===== config.mk =====
export PLATFORM = ihp-sg13g2
export DESIGN_NAME = adder_bist_64b
export DESIGN_NICKNAME = d
export VERILOG_FILES = /design/src/rtl/adder_bist_64b.sv
export SDC_FILE = /design/constraint.sdc
export NUM_CORES = 1
export LEC_CHECK = 0
export ABC_AREA = 1
export BUFFER_PORTS_ARGS = -buffer_cell sg13g2_buf_4
export CAP_MARGIN = 10
export CELL_PAD_IN_SITES_DETAIL_PLACEMENT = 1
export CELL_PAD_IN_SITES_GLOBAL_PLACEMENT = 2
export CORE_ASPECT_RATIO = 0.8
export CORE_MARGIN = 24
export CORE_UTILIZATION = 39
export CTS_CLUSTER_SIZE = 7
export DETAILED_ROUTE_END_ITERATION = 7
export GPL_TIMING_DRIVEN = 0
export HOLD_SLACK_MARGIN = 0.08
export PLACE_DENSITY_LB_ADDON = 0.1
export SKIP_LAST_GASP = 1
export SLEW_MARGIN = 30
export SYNTH_ARGS = -nofsm -noshare
export SYNTH_HDL_FRONTEND = slang
export SYNTH_SLANG_ARGS = --single-unit

===== constraint.sdc =====
create_clock -name clk -period 6.8 [get_ports clk]
set_input_delay 0.68 -clock clk [delete_from_list [all_inputs] [get_ports clk]]
set_output_delay 0.68 -clock clk [all_outputs]
set_load 0.03 [all_outputs]

===== src/rtl/adder_bist_64b.sv =====
`timescale 1ns/1ps
// adder_bist_64b
// Synthesizable self-test engine for a WIDTH-bit adder under test.
// Launches one operand pair per cycle (4 directed pairs, then two Galois
// LFSR streams). Checks each returned sum against a native '+' reference
// LAT edges later. Counts mismatches (saturating) and keeps the first
// failing vector.
module adder_bist_64b #(
  parameter int               WIDTH       = 64,
  parameter int               NUM_VECTORS = 100000,
  parameter int               LAT         = 1,
  parameter int               CNT_W       = 32,
  parameter logic [WIDTH-1:0] SEED_A      = 64'h0123456789ABCDEF,
  parameter logic [WIDTH-1:0] SEED_B      = 64'hFEDCBA9876543210
) (
  input  logic             clk,
  input  logic             rst_n,
  input  logic             start,
  output logic [WIDTH-1:0] dut_a,
  output logic [WIDTH-1:0] dut_b,
  input  logic [WIDTH:0]   dut_s,
  output logic             busy,
  output logic             done,
  output logic [CNT_W-1:0] error_count,
  output logic             fail_valid,
  output logic [WIDTH-1:0] fail_a,
  output logic [WIDTH-1:0] fail_b,
  output logic [WIDTH:0]   fail_s
);

  localparam int VC_W = $clog2(NUM_VECTORS + 1);
  localparam int DC_W = (LAT < 2) ? 1 : $clog2(LAT + 1);

  localparam logic [VC_W-1:0]  LAST_IDX       = VC_W'(NUM_VECTORS - 1);
  localparam logic [VC_W-1:0]  FIRST_LFSR_IDX = VC_W'(4);
  localparam logic [DC_W-1:0]  DRAIN_LAST     = DC_W'(LAT);
  // Feedback mask for x^64 + x^63 + x^61 + x^60 + 1 (right-shifting Galois).
  localparam logic [WIDTH-1:0] TAPS     = {5'b11011, {(WIDTH-5){1'b0}}};
  localparam logic [WIDTH-1:0] ALL_ONES = '1;
  localparam logic [WIDTH-1:0] ONE      = WIDTH'(1);
  localparam logic [WIDTH-1:0] ALT_01   = {(WIDTH/2){2'b01}};

  typedef enum logic [1:0] {
    S_IDLE  = 2'd0,
    S_RUN   = 2'd1,
    S_DRAIN = 2'd2,
    S_DONE  = 2'd3
  } state_t;

  // One Galois LFSR step: shift right, fold the tap mask in when a 1 leaves.
  function automatic logic [WIDTH-1:0] lfsr_step(input logic [WIDTH-1:0] s);
    logic [WIDTH-1:0] nxt;
    nxt = s >> 1;
    if (s[0]) begin
      nxt = nxt ^ TAPS;
    end
    return nxt;
  endfunction

  // Reference sum including carry-out.
  function automatic logic [WIDTH:0] ref_sum(input logic [WIDTH-1:0] a,
                                             input logic [WIDTH-1:0] b);
    return {1'b0, a} + {1'b0, b};
  endfunction

  // Error counter increment that sticks at all-ones.
  function automatic logic [CNT_W-1:0] sat_inc(input logic [CNT_W-1:0] v);
    if (&v) begin
      return v;
    end
    return v + CNT_W'(1);
  endfunction

  state_t           state;
  state_t           state_next;
  logic             enter_run;
  logic             launch;
  logic [VC_W-1:0]  vec_cnt;
  logic [DC_W-1:0]  drain_cnt;
  logic [WIDTH-1:0] lfsr_a;
  logic [WIDTH-1:0] lfsr_b;
  logic [WIDTH-1:0] vec_a;
  logic [WIDTH-1:0] vec_b;
  logic             mismatch;

  // Check pipeline: stage j holds the vector launched j-1 edges ago.
  logic [WIDTH:0]   exp_p [1:LAT];
  logic [WIDTH-1:0] a_p   [1:LAT];
  logic [WIDTH-1:0] b_p   [1:LAT];
  logic             vld_p [1:LAT];

  assign busy     = (state == S_RUN) || (state == S_DRAIN);
  assign done     = (state == S_DONE);
  assign mismatch = vld_p[LAT] && (dut_s != exp_p[LAT]);

  // State register.
  always_ff @(posedge clk or negedge rst_n) begin
    if (!rst_n) begin
      state <= S_IDLE;
    end else begin
      state <= state_next;
    end
  end

  // Next-state logic plus the run-entry and launch strobes.
  always_comb begin
    state_next = state;
    enter_run  = 1'b0;
    launch     = 1'b0;
    case (state)
      S_IDLE, S_DONE: begin
        if (start) begin
          state_next = S_RUN;
          enter_run  = 1'b1;
        end
      end
      S_RUN: begin
        launch = 1'b1;
        if (vec_cnt == LAST_IDX) begin
          state_next = S_DRAIN;
        end
      end
      S_DRAIN: begin
        // LAT edges for the last vector to reach the checker, one more to report.
        if (drain_cnt == DRAIN_LAST) begin
          state_next = S_DONE;
        end
      end
      default: state_next = S_IDLE;
    endcase
  end

  // Operand selection: directed corner vectors first, LFSR streams afterwards.
  always_comb begin
    vec_a = lfsr_a;
    vec_b = lfsr_b;
    case (vec_cnt)
      VC_W'(0): begin vec_a = '0;       vec_b = '0;       end
      VC_W'(1): begin vec_a = ALL_ONES; vec_b = ONE;      end
      VC_W'(2): begin vec_a = ALL_ONES; vec_b = ALL_ONES; end
      VC_W'(3): begin vec_a = ALT_01;   vec_b = ~ALT_01;  end
      default: ;
    endcase
  end

  // Vector counter, LFSRs and the registered operand outputs.
  // The LFSR state itself is vector 4; it steps after each LFSR launch.
  always_ff @(posedge clk or negedge rst_n) begin
    if (!rst_n) begin
      vec_cnt <= '0;
      lfsr_a  <= SEED_A;
      lfsr_b  <= SEED_B;
      dut_a   <= '0;
      dut_b   <= '0;
    end else if (enter_run) begin
      vec_cnt <= '0;
      lfsr_a  <= SEED_A;
      lfsr_b  <= SEED_B;
    end else if (launch) begin
      dut_a   <= vec_a;
      dut_b   <= vec_b;
      vec_cnt <= vec_cnt + VC_W'(1);
      if (vec_cnt >= FIRST_LFSR_IDX) begin
        lfsr_a <= lfsr_step(lfsr_a);
        lfsr_b <= lfsr_step(lfsr_b);
      end
    end
  end

  // Edges spent in DRAIN; wraps harmlessly on the edge that leaves DRAIN.
  always_ff @(posedge clk or negedge rst_n) begin
    if (!rst_n) begin
      drain_cnt <= '0;
    end else if (state == S_DRAIN) begin
      drain_cnt <= drain_cnt + DC_W'(1);
    end else begin
      drain_cnt <= '0;
    end
  end

  // ---- stage boundary: launch -> check pipeline (LAT deep) ----
  // Expected sums and operands travel alongside the DUT's own latency.
  always_ff @(posedge clk or negedge rst_n) begin
    if (!rst_n) begin
      for (int j = 1; j <= LAT; j++) begin
        exp_p[j] <= '0;
        a_p[j]   <= '0;
        b_p[j]   <= '0;
        vld_p[j] <= 1'b0;
      end
    end else begin
      vld_p[1] <= launch;
      exp_p[1] <= ref_sum(vec_a, vec_b);
      a_p[1]   <= vec_a;
      b_p[1]   <= vec_b;
      for (int j = 2; j <= LAT; j++) begin
        vld_p[j] <= vld_p[j-1];
        exp_p[j] <= exp_p[j-1];
        a_p[j]   <= a_p[j-1];
        b_p[j]   <= b_p[j-1];
      end
    end
  end

  // ---- stage boundary: check -> result registers ----
  // Count every mismatch, keep only the first failing vector of the run.
  always_ff @(posedge clk or negedge rst_n) begin
    if (!rst_n) begin
      error_count <= '0;
      fail_valid  <= 1'b0;
      fail_a      <= '0;
      fail_b      <= '0;
      fail_s      <= '0;
    end else if (enter_run) begin
      error_count <= '0;
      fail_valid  <= 1'b0;
      fail_a      <= '0;
      fail_b      <= '0;
      fail_s      <= '0;
    end else if (mismatch) begin
      error_count <= sat_inc(error_count);
      if (!fail_valid) begin
        fail_valid <= 1'b1;
        fail_a     <= a_p[LAT];
        fail_b     <= b_p[LAT];
        fail_s     <= dut_s;
      end
    end
  end

endmodule


===== ihp-sg13g2_excerpts/config.mk =====
# From ihp-sg13g2/config.mk (excerpt)
# A value set with ?= is a default, which the design's own settings replace.
export DONT_USE_CELLS += \
sg13g2_lgcp_1 \
sg13g2_sighold \
sg13g2_slgcp_1 \
sg13g2_dfrbp_2
export IO_PLACER_V ?= Metal2
export IO_PLACER_H ?= Metal3
export CORE_MARGIN ?= 17.5
export PLACE_DENSITY ?= 0.65
export MIN_ROUTING_LAYER    ?= Metal2
export MAX_ROUTING_LAYER    ?= Metal5

===== ihp-sg13g2_excerpts/tech.lef =====
# From ihp-sg13g2/lef/sg13g2_tech.lef (excerpt)
LAYER Metal2
  TYPE ROUTING ;
  DIRECTION VERTICAL ;
  PITCH 0.48 ;
  WIDTH 0.20 ;
END Metal2
LAYER Metal3
  TYPE ROUTING ;
  DIRECTION HORIZONTAL ;
  PITCH 0.42 ;
  WIDTH 0.20 ;
END Metal3
LAYER Metal4
  TYPE ROUTING ;
  DIRECTION VERTICAL ;
  PITCH 0.48 ;
  WIDTH 0.20 ;
END Metal4
LAYER Metal5
  TYPE ROUTING ;
  DIRECTION HORIZONTAL ;
  PITCH 0.42 ;
  WIDTH 0.20 ;
END Metal5
# From ihp-sg13g2/lef/sg13g2_stdcell.lef (excerpt)
SITE CoreSite
  CLASS CORE ;
  SIZE 0.48 BY 3.78 ;
END CoreSite

===== ihp-sg13g2_excerpts/setRC.tcl =====
# From ihp-sg13g2/setRC.tcl (excerpt)
# Resistance in kohm and capacitance in pF, per um of wire. Final timing uses extracted values instead.
set_layer_rc -layer Metal2 -resistance 2.53519E-03 -capacitance 1.69121E-04
set_layer_rc -layer Metal3 -resistance 1.54329E-03 -capacitance 1.82832E-04
set_layer_rc -layer Metal4 -resistance 6.31424E-04 -capacitance 1.66454E-04
set_layer_rc -layer Metal5 -resistance 6.84051E-04 -capacitance 8.57431E-05
set_wire_rc -signal -resistance 2.07259E-03 -capacitance 1.73072E-04
set_wire_rc -clock -resistance 2.48603E-03 -capacitance 1.44812E-04

===== ihp-sg13g2_excerpts/cells.lib =====
/* Parts of the Liberty data used for synthesis and timing (excerpt, values as in the source). It
   holds, for a selection of cell families, the type with the most instances after synthesis of the
   first run. It also covers part of the worst setup path after layout of the first run. Some of
   that path's arcs have their delay table, in full. Further tables are examples, with their first
   few index points only. Everything else is left out. */
/* ihp-sg13g2/lib/sg13g2_stdcell_typ_1p20V_25C.lib */
library (sg13g2_stdcell_typ_1p20V_25C) {
  delay_model : table_lookup;
  capacitive_load_unit (1,pf);
  leakage_power_unit : "1pW";
  time_unit : "1ns";
  voltage_unit : "1V";
  input_threshold_pct_fall : 50;
  input_threshold_pct_rise : 50;
  nom_temperature : 25;
  nom_voltage : 1.2;
  output_threshold_pct_fall : 50;
  output_threshold_pct_rise : 50;
  slew_lower_threshold_pct_fall : 20;
  slew_lower_threshold_pct_rise : 20;
  slew_upper_threshold_pct_fall : 80;
  slew_upper_threshold_pct_rise : 80;
  operating_conditions (sg13g2_stdcell_typ_1p20V_25C) {
    process : 1;
    temperature : 25;
    voltage : 1.2;
  }
  lu_table_template (TIMING_DELAY_7x7ds1) {
    variable_1 : input_net_transition;
    variable_2 : total_output_net_capacitance;
  }
  power_lut_template (passive_POWER_7x1ds1) {
    variable_1 : input_transition_time;
  }
  cell (sg13g2_a21oi_1) {
    area : 9.072;
    cell_leakage_power : 114.477;
    pin (Y) {
      direction : "output";
      function : "!((A1*A2)+B1)";
      max_capacitance : 0.3;
    }
    pin (A1) {
      direction : "input";
      capacitance : 0.00301392;
    }
    pin (A2) {
      direction : "input";
      capacitance : 0.00304949;
    }
    pin (B1) {
      direction : "input";
      capacitance : 0.00287829;
    }
  }
  cell (sg13g2_buf_4) {
    area : 14.5152;
    pin (X) {
      direction : "output";
      function : "A";
      max_capacitance : 1.2;
      timing () {
        related_pin : "A";
        timing_sense : positive_unate;
        timing_type : combinational;
        cell_rise (TIMING_DELAY_7x7ds1) {
          index_1 ("0.0186, 0.0966, 0.174, 0.3294, 0.6408, 1.263, 2.5074");
          index_2 ("0.001, 0.0936, 0.156, 0.2592, 0.432, 0.72, 1.2");
          values ( \
            "0.0708627, 0.146472, 0.190494, 0.262318, 0.382614, 0.582578, 0.915767", \
            "0.112562, 0.189354, 0.233147, 0.305124, 0.425221, 0.625319, 0.958699", \
            "0.142069, 0.221334, 0.264958, 0.336668, 0.456993, 0.657009, 0.989728", \
            "0.186016, 0.270647, 0.313167, 0.384914, 0.504516, 0.704125, 1.03711", \
            "0.250398, 0.343617, 0.387176, 0.458528, 0.576566, 0.774763, 1.10751", \
            "0.343592, 0.452729, 0.497676, 0.567669, 0.685707, 0.882699, 1.21466", \
            "0.476174, 0.609273, 0.659483, 0.731131, 0.84833, 1.04444, 1.3752" \
          );
        }
      }
    }
    pin (A) {
      direction : "input";
      capacitance : 0.00370215;
    }
  }
  cell (sg13g2_dfrbpq_1) {
    area : 48.9888;
    cell_leakage_power : 510.516;
    pin (Q) {
      direction : "output";
      function : "IQ";
      max_capacitance : 0.3;
    }
    pin (CLK) {
      direction : "input";
      capacitance : 0.00276968;
      internal_power () {
        rise_power (passive_POWER_7x1ds1) {
          index_1 ("0.0186, 0.0966, 0.174");
          values ( \
            "0.0110468, 0.0106605, 0.0106869" \
          );
        }
      }
    }
    pin (D) {
      direction : "input";
      capacitance : 0.00141962;
    }
    pin (RESET_B) {
      direction : "input";
      capacitance : 0.00508666;
    }
    ff (IQ,IQN) {
      clear : "RESET_B'";
      clocked_on : "CLK";
      next_state : "D";
    }
  }
  cell (sg13g2_inv_1) {
    area : 5.4432;
    cell_leakage_power : 63.0032;
    pin (Y) {
      direction : "output";
      function : "!(A)";
      max_capacitance : 0.3;
    }
    pin (A) {
      direction : "input";
      capacitance : 0.00286745;
    }
  }
  cell (sg13g2_nand2_2) {
    area : 10.8864;
    pin (Y) {
      direction : "output";
      function : "!(A*B)";
      max_capacitance : 0.6;
      timing () {
        related_pin : "B";
        timing_sense : negative_unate;
        timing_type : combinational;
        cell_rise (TIMING_DELAY_7x7ds1) {
          index_1 ("0.0186, 0.0966, 0.174, 0.3294, 0.6408, 1.263, 2.5074");
          index_2 ("0.001, 0.0468, 0.078, 0.1296, 0.216, 0.36, 0.6");
          values ( \
            "0.0246127, 0.0903247, 0.133784, 0.205462, 0.325464, 0.525477, 0.858124", \
            "0.0487727, 0.133504, 0.17829, 0.250165, 0.370137, 0.570481, 0.902809", \
            "0.0611994, 0.168046, 0.21761, 0.292105, 0.412426, 0.612261, 0.945095", \
            "0.0776601, 0.22231, 0.28416, 0.370306, 0.49817, 0.700453, 1.03333", \
            "0.0970966, 0.301209, 0.384331, 0.496352, 0.649772, 0.871069, 1.21215", \
            "0.117837, 0.402762, 0.52099, 0.672913, 0.87744, 1.15228, 1.53852", \
            "0.135257, 0.528177, 0.697817, 0.918504, 1.20165, 1.57283, 2.06489" \
          );
        }
      }
    }
    pin (A) {
      direction : "input";
      capacitance : 0.00559162;
    }
    pin (B) {
      direction : "input";
      capacitance : 0.00571313;
    }
  }
  cell (sg13g2_nor2_1) {
    area : 7.2576;
    cell_leakage_power : 82.9235;
    pin (Y) {
      direction : "output";
      function : "!(A+B)";
      max_capacitance : 0.3;
    }
    pin (A) {
      direction : "input";
      capacitance : 0.00304068;
    }
    pin (B) {
      direction : "input";
      capacitance : 0.00291906;
    }
  }
}

Cells and area after synthesis of the first run, for the excerpt's cell types
- cells by type (cell type ; number ; area of all instances (um^2)):
    dfrbpq_1 ; 696 ; 34096.2
    inv_1 ; 556 ; 3026.4
    nor2_1 ; 394 ; 2859.5
    a21oi_1 ; 353 ; 3202.4
    nand2_2 ; 95 ; 1034.2
    buf_4 ; 18 ; 261.3
    other types (29) ; 1224 ; 11523.1
    all cells ; 3336 ; 56003.1

Slew, load and delay along the final worst setup path of the first run
With extracted wires. A load is pins plus wire; the timer also models wire resistance, so a delay can differ from the table's value at that load.
- path kind: flip-flop to flip-flop
- clock arrival at the launching flip-flop: 0.3535 ns
- arcs (cell type ; pins ; edges ; input wire delay (ns) ; input slew (ns) ; output load (pF) ; cell delay (ns)):
    dfrbpq_1 ; CLK->Q ; rise->rise ; 0.0000 ; 0.0235 ; 0.0096 ; 0.1836
    buf_8 ; A->X ; rise->rise ; 0.0001 ; 0.0484 ; 0.0278 ; 0.0808
    nor2_2 ; B->Y ; rise->fall ; 0.0003 ; 0.0279 ; 0.0067 ; 0.0297
    nand2_1 ; A->Y ; fall->rise ; 0.0001 ; 0.0314 ; 0.0069 ; 0.0440
    nor2_2 ; A->Y ; rise->fall ; 0.0001 ; 0.0446 ; 0.0251 ; 0.0664
    nand2_2 ; B->Y ; fall->rise ; 0.0005 ; 0.0520 ; 0.0049 ; 0.0412
    buf_4 ; A->X ; rise->rise ; 0.0000 ; 0.0295 ; 0.0168 ; 0.0896
    buf_1 ; A->X ; rise->rise ; 0.0002 ; 0.0337 ; 0.0579 ; 0.2176
    buf_8 ; A->X ; rise->rise ; 0.0007 ; 0.2397 ; 0.0220 ; 0.1421
    buf_1 ; A->X ; rise->rise ; 0.0002 ; 0.0345 ; 0.0606 ; 0.2254
    buf_4 ; A->X ; rise->rise ; 0.0012 ; 0.2507 ; 0.0123 ; 0.1738
    buf_1 ; A->X ; rise->rise ; 0.0001 ; 0.0404 ; 0.0454 ; 0.1859
    (+20 left out) ; - ; - ; - ; - ; - ; -
    nor2_1 ; B->Y ; rise->fall ; 0.0000 ; 0.0749 ; 0.0076 ; 0.0578
    nor2_1 ; B->Y ; fall->rise ; 0.0001 ; 0.0425 ; 0.0035 ; 0.0576
    inv_1 ; A->Y ; rise->fall ; 0.0000 ; 0.0532 ; 0.0209 ; 0.0851
    nor2_1 ; A->Y ; fall->rise ; 0.0002 ; 0.0768 ; 0.0166 ; 0.1547
    nand4_1 ; C->Y ; rise->fall ; 0.0003 ; 0.1540 ; 0.0027 ; 0.1322
    nand2b_2 ; A_N->Y ; fall->fall ; 0.0000 ; 0.0885 ; 0.0123 ; 0.1440
    nand2_2 ; A->Y ; fall->rise ; 0.0002 ; 0.0584 ; 0.0136 ; 0.0514
    nand2_2 ; A->Y ; rise->fall ; 0.0000 ; 0.0490 ; 0.0119 ; 0.0618
    nand2_2 ; A->Y ; fall->rise ; 0.0002 ; 0.0505 ; 0.0112 ; 0.0448
    nand2_2 ; A->Y ; rise->fall ; 0.0001 ; 0.0372 ; 0.0045 ; 0.0408
    nand2_1 ; A->Y ; fall->rise ; 0.0000 ; 0.0294 ; 0.0041 ; 0.0350
    nand2_1 ; A->Y ; rise->fall ; 0.0000 ; 0.0348 ; 0.0018 ; 0.0386
- data arrival time: 6.1196 ns
- data required time: 7.0403 ns
- setup slack: 0.9206 ns

==> results of run 1 <==
==> routing by layer <==
metal   GRT usage  wire length [um]  up-vias
Metal1          -                 -    12700
Metal2      0.259             81800    12100
Metal3      0.196             77300      234
Metal4   0.000252              1490        2
Metal5          0                 6        -
==> sequential cells by signal (all words and copies together) (netlist names) <==
register,flops
lfsr_a,64
lfsr_b,64
dut_b,64
fail_valid,1
vec_cnt,17
b_p,64
error_count,32
dut_a,64
state,2
fail_a,64
fail_b,64
vld_p,1
fail_s,65
exp_p,65
a_p,64
drain_cnt,1
==> worst paths after layout <==
kind / depth (start not counted) / startpoint / endpoint
setup / recovery: 43 / vec_cnt[7]$_DFFE_PN0P_ / exp_p[63]$_DFF_PN0_
hold / removal: 1 / drain_cnt$_DFF_PN0_ / drain_cnt$_DFF_PN0_
setup reg to reg: 43 / vec_cnt[7]$_DFFE_PN0P_ / exp_p[63]$_DFF_PN0_
hold reg to reg: 1 / drain_cnt$_DFF_PN0_ / drain_cnt$_DFF_PN0_
max in group asynchronous: 8 / rst_n / fail_a[14]$_DFFE_PN0P_
min in group asynchronous: 4 / rst_n / fail_b[61]$_DFFE_PN0P_
==> power by group <==
group,switching [mW],internal (mW)
clock network,1.33,2.75
registers,0.513,7.96
logic,5.25,2.61
total,7.10,13.3
==> cell type report <==
class,instances,area (sq um),area share
Timing Repair Buffer,682,8020,0.115
Sequential cell,696,34100,0.488
Multi-Input combinational cell,1920,17400,0.249
Buffer,155,1400,0.0200
Clock inverter,1,10.9,0.000156
Inverter,565,3110,0.0445
Clock buffer,129,5850,0.0837
==> cell usage in the layout (no fill, tap or decap) <==
master,count
xor2_1,25
nor4_2,1
nor2b_1,22
nor3_1,79
dfrbpq_1,696
buf_16,130
nor4_1,9
a221oi_1,8
buf_1,386
nand3_1,60
nor2_2,13
and2_1,22
buf_4,441
nor2b_2,2
xnor2_1,103
or2_1,2
a22oi_1,4
and3_1,2
nand2_1,316
a21o_1,39
mux2_1,7
buf_2,3
a21oi_2,6
nor2_1,394
o21ai_1,314
buf_8,6
nand3b_1,3
inv_2,4
nand2_2,95
nand2b_1,24
inv_4,6
inv_1,556
nand4_1,16
a21oi_1,353
nand2b_2,1
==> kinds of logic (layout without fill, tap and decap cells) <==
| logic type | after synthesis | in the layout | share of synthesized area |
|---|---|---|---|
| AO/OA/AOI/OAI | 724 | 724 | 0.121 |
| flip-flops | 696 | 696 | 0.609 |
| XOR/XNOR | 128 | 128 | 0.0332 |
| buffers and inverters | 720 | 1532 | 0.0805 |
| AND/OR/NAND/NOR | 1061 | 1061 | 0.154 |
| multiplexers | 7 | 7 | 0.00227 |
==> per-stage QoR <==
| stage | instances | setup slack (ns) |
|---|---|---|
| global placement | 3759 | 0.999 |
| floorplan | 3336 | 3.88 |
| finish | 4148 | 0.921 |
| detailed placement | 4016 | 1.01 |
| global route | 4148 | 0.482 |
| CTS | 4146 | 0.957 |
==> metrics.cfg, run 1 <==
[synth]
ys_top_cells_by_area = dfrbpq_1 (61%), a21oi_1 (5.7%), inv_1 (5.4%), nor2_1 (5.1%), o21ai_1 (5.1%)
yosysSeqAreaShare = 0.609
synth_flop_cell = dfrbpq_1
ys_ff_latch = 696
netlist.area_leader.share = 0.609
yosysTopAreaCell = dfrbpq_1
synth.most_common_cell = dfrbpq_1
syn_inst = 3336
syn_nets = 3404
syn_area_sq_mm = 0.0560
syn_avg_cell_area_sq_um = 16.8
synthTopCellsByCount = dfrbpq_1 (696), inv_1 (556), nor2_1 (394)
synth.distinct_cells = 35
synth_warnings = 1

[timing]
hold_viol = 0
slew_viol_final = 0
relSlewSlack = 0.707
rsz0062_at_grt = false
fin_crit_ns = 5.88
timing.hold.ws_ns = 0.257
clock.fmax_mhz = 170
drv_fanout = 1
tightest_slew_ns = 0.736
finalSetupViolCount = 0
finalSetupTns_ns = 0
min_period_over_period = 0.865
finalClockSkew_ns = 0.0121

[setup_path]
max_stage_delay_ns = 0.30
cp_num_buf_inv = 27
cp_max_fo = 8
end_kind = register
crit_family = buffers and inverters
ff2ff_setup_slack_ns = 0.92
crit_slowest_cell = a21oi_1
arrival_ns = 6.12
worstSetupPathType = register to register
crit_top_cell = buf_1
worstPathRequired_ns = 7.04
start_kind = register

[floorplanning]
fp.dieArea_sq_mm = 0.183
start_util = 0.393
core-area_sq_mm = 0.142
die_x_um = 472
die_height_um = 387
boundaryPins = 424
rows = 89
taps = 0

[detailed_routing]
ant_nets = 0
drt_first_pass_iters = 5
drc = 0
vias_per_cell = 6.04
drt_iter0_markers = 1155
vias = 25100
routedWlPerCell_um = 38.7
drt-total-wl_mm = 161

[clock_tree]
clock_sinks = 696
root_buffer = buf_16
cts_buffers = 117
postCtsSetupBuffers = 0
clk_latency_ns = 0.36
postCtsHoldBufs = 0
cts_buffer_depth = 3
cts_max_level = 4
ctsResizeCount = 0
cts_tree = done
clkTransAtPathRegs_ns = 0.02

[power]
p_leak_nw = 4670
finalPower_mw = 20.4
pwr_density_cell_mw_per_mm2 = 292
peakVddDrop_uv = 8430

[global_route]
grt_antenna_before_repair = 1
grt_pass1_wl_mm = 230
grt_max_degree = 17
grt-ovfl-total = 0
grt_pass1_vias = 27800
gr-usage-all-layers = 0.112

[cells_and_area]
final_nets = 4205
final_area_sq_mm = 0.0699
utilization = 0.491
post_route_cells_drive_above_1_share = 0.171
area_delta_synth_final_pct = 24.8
diodes = 0
n_fill_cell = 9317

[outcome]
status = complete, but fails checks
failed_checks = fanout limit

[job]
drv_cap = 0

[place]
port_buffers = 423
placed_area_sq_mm = 0.0640
dp_hpwl_mm = 131
gp_congestion = 0.533

[worst_hold_path]
hp-class = register to register

Power figures use the tool's default switching activity.
==> run 2: changes to the inputs <==
ABC_AREA = unset   (was 1)
==> metrics.cfg, run 2 <==
[clock_tree]
cts_tree = done
postCtsSetupBuffers = 0
cts_buffers = 117
root_buffer = buf_16
ctsResizeCount = 0
clk_latency_ns = 0.38
cts_buffer_depth = 3
clock_sinks = 696
cts_max_level = 4
clkTransAtPathRegs_ns = 0.02
postCtsHoldBufs = 0

[floorplanning]
taps = 0
start_util = 0.395
die_height_um = 396
fp.dieArea_sq_mm = 0.191
die_x_um = 483
rows = 91
core-area_sq_mm = 0.149
boundaryPins = 424

[global_route]
grtUsagemetal2 = 0.289
gr-max-usage-layer = Metal2
gr-usage-metal3 = 0.229
grt_antenna_before_repair = 3
gr-usage-all-layers = 0.129
grt-ovfl-total = 0
grt_max_degree = 17
grt_pass1_wl_mm = 269
use_metal4 = 0.00314
grt_pass1_vias = 29300

[setup_path]
end_kind = register
arrival_ns = 5.86
worstSetupPathType = register to register
cp_max_fo = 8
path_cells = buf_8, nor4_2, and4_1, buf_8, buf_4, buf_1, buf_2, buf_1, buf_2, buf_1, buf_1, buf_1, buf_1, buf_1, buf_1, buf_1, buf_1, buf_1, buf_1, o21ai_1, mux2_1
worstPathRequired_ns = 7.04
crit_top_cell = buf_1
start_kind = register
crit_slowest_cell = buf_1
max_stage_delay_ns = 0.40
cp_num_buf_inv = 17
crit_family = buffers and inverters

[timing]
timing.hold.ws_ns = 0.268
min_period_over_period = 0.826
drv_fanout = 1
relSlewSlack = 0.718
tightest_slew_ns = 0.707
finalSetupTns_ns = 0
finalSetupViolCount = 0
hold_viol = 0
finalClockSkew_ns = 0.0254
rsz0062_at_grt = false
fin_crit_ns = 5.62
clock.fmax_mhz = 178
slew_viol_final = 0

[cells_and_area]
post_route_cells_drive_above_1_share = 0.145
multiInputGateArea_sq_mm = 0.0212
final_cell_mix = dfrbpq_1 (696), buf_1 (626), nand2_1 (591), buf_4 (432), o21ai_1 (350)
diodes = 0
n_fill_cell = 9636
reg_top3 = exp_p x65, fail_s x65
seq_area_sq_mm = 0.0341
layout_commonest_cell = dfrbpq_1
utilization = 0.490
area_delta_synth_final_pct = 24.1
final_nets = 4299

[power]
pwr_density_cell_mw_per_mm2 = 131
finalPower_mw = 9.59
peakVddDrop_uv = 4330
p_leak_nw = 4940

[synth]
syn_area_sq_mm = 0.0590
yosysSeqAreaShare = 0.578
ys_ff_latch = 696
synth.most_common_cell = dfrbpq_1
ys_top_cells_by_area = dfrbpq_1 (58%), nand2_1 (7.3%), o21ai_1 (5.4%), a21oi_1 (4.9%), buf_1 (4.0%)
synth.distinct_cells = 37
synthTopCellsByCount = dfrbpq_1 (696), nand2_1 (591), o21ai_1 (350)
syn_inst = 3386
synth_warnings = 1
netlist.area_leader.share = 0.578
syn_avg_cell_area_sq_um = 17.4
yosysTopAreaCell = dfrbpq_1
syn_nets = 3454
synth_flop_cell = dfrbpq_1

[place]
dp_hpwl_mm = 159
port_buffers = 423
gp_congestion = 0.544

[detailed_routing]
vias_per_cell = 6.58
vias = 27900
drc = 0
ant_nets = 0
routedWlPerCell_um = 45.9
drt-total-wl_mm = 195
drt_iter0_markers = 1819
drt_first_pass_iters = 5

[outcome]
failed_checks = fanout limit
status = complete, but fails checks

[worst_hold_path]
hp-class = register to register

[job]
drv_cap = 0

## run 2: cell types whose count changed in the layout (fill, tap and decap cells not counted), sizes merged, moves of 41 or more
cell	delta
mux2	+93
nand2	+181
inv	-416
nand3	+114
xnor2	+41
buf	+249
nor2	-278
xor2	+49
nor3	-48
## run 2: routing by layer
| metal | vias up | share of wire | wire, um |
|---|---|---|---|
| Metal1 | 13500 | - | - |
| Metal2 | 13700 | 0.48 | 92600 |
| Metal3 | 645 | 0.49 | 95800 |
| Metal4 | 46 | 0.027 | 5240 |
| Metal5 | - | 0.0057 | 1110 |
## run 2: kinds of logic after synthesis
family	after synthesis	share of synthesized area
and+or+nand+nor	1114	0.154
AOI/OAI and AO/OA	749	0.121
DFF	696	0.578
buffers and inverters	509	0.0630
xor gates and xnor gates	218	0.0537
muxes	100	0.0308
## run 2: stage by stage
| step | setup slack (ns) | std cells | cell area, sq um |
|---|---|---|---|
| 2_1_floorplan | 4.18 | 3386 | 59000 |
| 3_3_place_gp | 1.13 | 3809 | 65100 |
| 3_5_place_dp | 1.38 | 4112 | 67300 |
| 4_1_cts | 1.36 | 4242 | 73200 |
| 5_1_grt | 1.11 | 4242 | 73200 |
| 6_report | 1.18 | 4242 | 73200 |
## run 2: final timing paths
check	from	to	slack (ns)	cells after the start
setup reg to reg	vec_cnt[15]$_DFFE_PN0P_	dut_b[11]$_DFFE_PN0P_	1.18	21
hold / removal	b_p[36]$_DFF_PN0_	fail_b[36]$_DFFE_PN0P_	0.27	2
hold reg to reg	b_p[36]$_DFF_PN0_	fail_b[36]$_DFFE_PN0P_	0.27	2
setup / recovery	vec_cnt[15]$_DFFE_PN0P_	dut_b[11]$_DFFE_PN0P_	1.18	21
max in group asynchronous	rst_n	dut_b[56]$_DFFE_PN0P_	4.39	8
min in group asynchronous	rst_n	lfsr_b[27]$_DFFE_PN0P_	1.06	3
## run 2: report_power, final
part	total, mW	switching, mW	internal (mW)
Clock	4.12	1.37	2.75
Combinational	0.121	0.0852	0.0355
Sequential	5.35	0	5.35
Total	9.59	1.46	8.13
## run 2: tightest hold or removal path: cells and delay by family, from the launching register on
family | cells | cell delay [ns]
AOI/OAI and AO/OA | 1 | 0.05
DFF | 1 | 0.16
and+or+nand+nor | 1 | 0.03
## run 2: area by class of cell
cell class | instances | area share
flip-flops and latches | 696 | 0.466
multi-input cells | 2181 | 0.289
plain buffers | 360 | 0.0396
repair buffers | 726 | 0.114
clock inverters | 1 | 0.000149
inverters | 149 | 0.0112
clock buffers | 129 | 0.0800
==> run 3: changes to the inputs <==
clock period = 5.45 ns   (was 6.8 ns; I/O delays follow)
==> metrics.cfg, run 3 (synthesized netlist as in run 2, its figures left out) <==
[job]
drv_cap = 0

[setup_path]
end_kind = register
cp_max_fo = 8
worstSetupPathType = register to register
arrival_ns = 5.49
rr_worst_depth = 21
start_kind = register
worstPathRequired_ns = 5.69

[cells_and_area]
reg_top3 = exp_p x65, fail_s x65
layout_commonest_cell = dfrbpq_1
seq_area_sq_mm = 0.0341
finalNonFillerCells = 4243
multiInputGateArea_sq_mm = 0.0212
final_nets = 4299
final_area_sq_mm = 0.0732
final_cell_mix = dfrbpq_1 (696), buf_1 (624), nand2_1 (591), buf_4 (432), o21ai_1 (350)
post_route_cells_drive_above_1_share = 0.145
area_delta_synth_final_pct = 24.1
n_fill_cell = 9632

[timing]
hold_viol = 0
fin_crit_ns = 5.25
finalSetupViolCount = 0
relSlewSlack = 0.718
clock.fmax_mhz = 190
finalClockSkew_ns = 0.0236
tightest_slew_ns = 0.706
rsz0062_at_grt = false
drv_fanout = 1
finalSetupTns_ns = 0
slew_viol_final = 0
min_period_over_period = 0.963
timing.hold.ws_ns = 0.268

[clock_tree]
clkTransAtPathRegs_ns = 0.02
root_buffer = buf_16
cts_buffer_depth = 3
cts_tree = done
cts_max_level = 4
clock_sinks = 696
cts_buffers = 117
clk_latency_ns = 0.38
postCtsSetupBuffers = 0

[place]
port_buffers = 423
dp_hpwl_mm = 159
gp_congestion = 0.544
placed_area_sq_mm = 0.0673
dp_cells = 4112

[outcome]
failed_checks = fanout limit
status = complete, but fails checks

[floorplanning]
die_x_um = 483
start_util = 0.395
die_height_um = 396
fp.dieArea_sq_mm = 0.191
taps = 0
rows = 91
core-area_sq_mm = 0.149
boundaryPins = 424

[detailed_routing]
drc = 0
drt_first_pass_iters = 5
vias = 27900
routedLengthmetal2_mm = 92.6
vias_per_cell = 6.58
wl_metal4_mm = 5.24
ant_nets = 0
drt_iter0_markers = 1825
dr_wl_metal3_mm = 95.7
drt-total-wl_mm = 195
routedWlPerCell_um = 45.9

[worst_hold_path]
hp-class = register to register
hold_depth = 2

[power]
pwr_density_cell_mw_per_mm2 = 164
peakVddDrop_uv = 5400
p_leak_nw = 4940

[global_route]
grt_antenna_before_repair = 3
grt-ovfl-total = 0
gr-usage-all-layers = 0.129
grt_pass1_wl_mm = 269
grt_max_degree = 17
grt_pass1_vias = 29300

## run 3: changes by cell type in the layout (fill, tap and decap cells not counted), sizes merged
cell | previous run | this run
antennanp | 0 | 1
## run 3: layout make-up
cell class | instances | share of cell area
flip-flops and latches | 696 | 0.466
multi-input cells | 2181 | 0.289
repair buffers | 726 | 0.114
clock buffers | 129 | 0.0800
plain buffers | 360 | 0.0396
inverters | 149 | 0.0112
clock inverters | 1 | 0.000149
diodes | 1 | 0.0000744
## run 3: metrics by stage
step | power (mW) | util | setup WS [ns]
CTS | 12.0 | 0.490 | 0.00533
global placement | 6.94 | 0.436 | -0.0809
detailed placement | 6.87 | 0.450 | 0.0297
floorplan | 6.74 | - | 2.83
finish | 12.0 | 0.490 | 0.200
global route | 12.2 | 0.490 | 0.0846
## run 3: repair_timing
action / 4_1_cts / 5_1_grt
hold buffers: 0 / 0
endpoints found under the hold margin: 0 / 0
setup endpoints to repair: 0 / 18
gates resized for setup: 0 / 2
## run 3: where the power goes
part / switching (mW) / internal, mW / total [mW]
clock network: 1.71 / 3.43 / 5.14
registers: 0 / 6.67 / 6.67
logic: 0.106 / 0.0443 / 0.151
## run 3: worst paths after layout
check | to | slack [ns] | start
worst max register to register | dut_b[11]$_DFFE_PN0P_ | 0.20 | vec_cnt[15]$_DFFE_PN0P_
worst max-delay path | dut_b[11]$_DFFE_PN0P_ | 0.20 | vec_cnt[15]$_DFFE_PN0P_
max in group asynchronous | dut_b[56]$_DFFE_PN0P_ | 3.18 | rst_n
worst min-delay path | fail_b[36]$_DFFE_PN0P_ | 0.27 | b_p[36]$_DFF_PN0_
min in group asynchronous | lfsr_b[27]$_DFFE_PN0P_ | 0.93 | rst_n
worst min register to register | fail_b[36]$_DFFE_PN0P_ | 0.27 | b_p[36]$_DFF_PN0_
## run 3: layer usage
layer | vias up | share of wire | global-route usage
Metal1 | 13500 | - | -
Metal2 | 13700 | 0.48 | 0.289
Metal3 | 653 | 0.49 | 0.229
Metal4 | 48 | 0.027 | 0.00314
Metal5 | - | 0.0060 | 0.00217
## run 3: critical path, stage by stage, from the launching register on
cell,delay [ns]
dfrbpq_1,0.18
buf_8,0.08
nor4_2,0.21
and4_1,0.22
buf_8,0.11
buf_4,0.12
buf_1,0.35
buf_2,0.22
buf_1,0.31
buf_2,0.22
buf_1,0.16
buf_1,0.37
buf_1,0.19
buf_1,0.40
buf_1,0.25
buf_2,0.26
buf_1,0.14
buf_1,0.30
buf_1,0.28
buf_2,0.28
o21ai_1,0.27
mux2_1,0.19
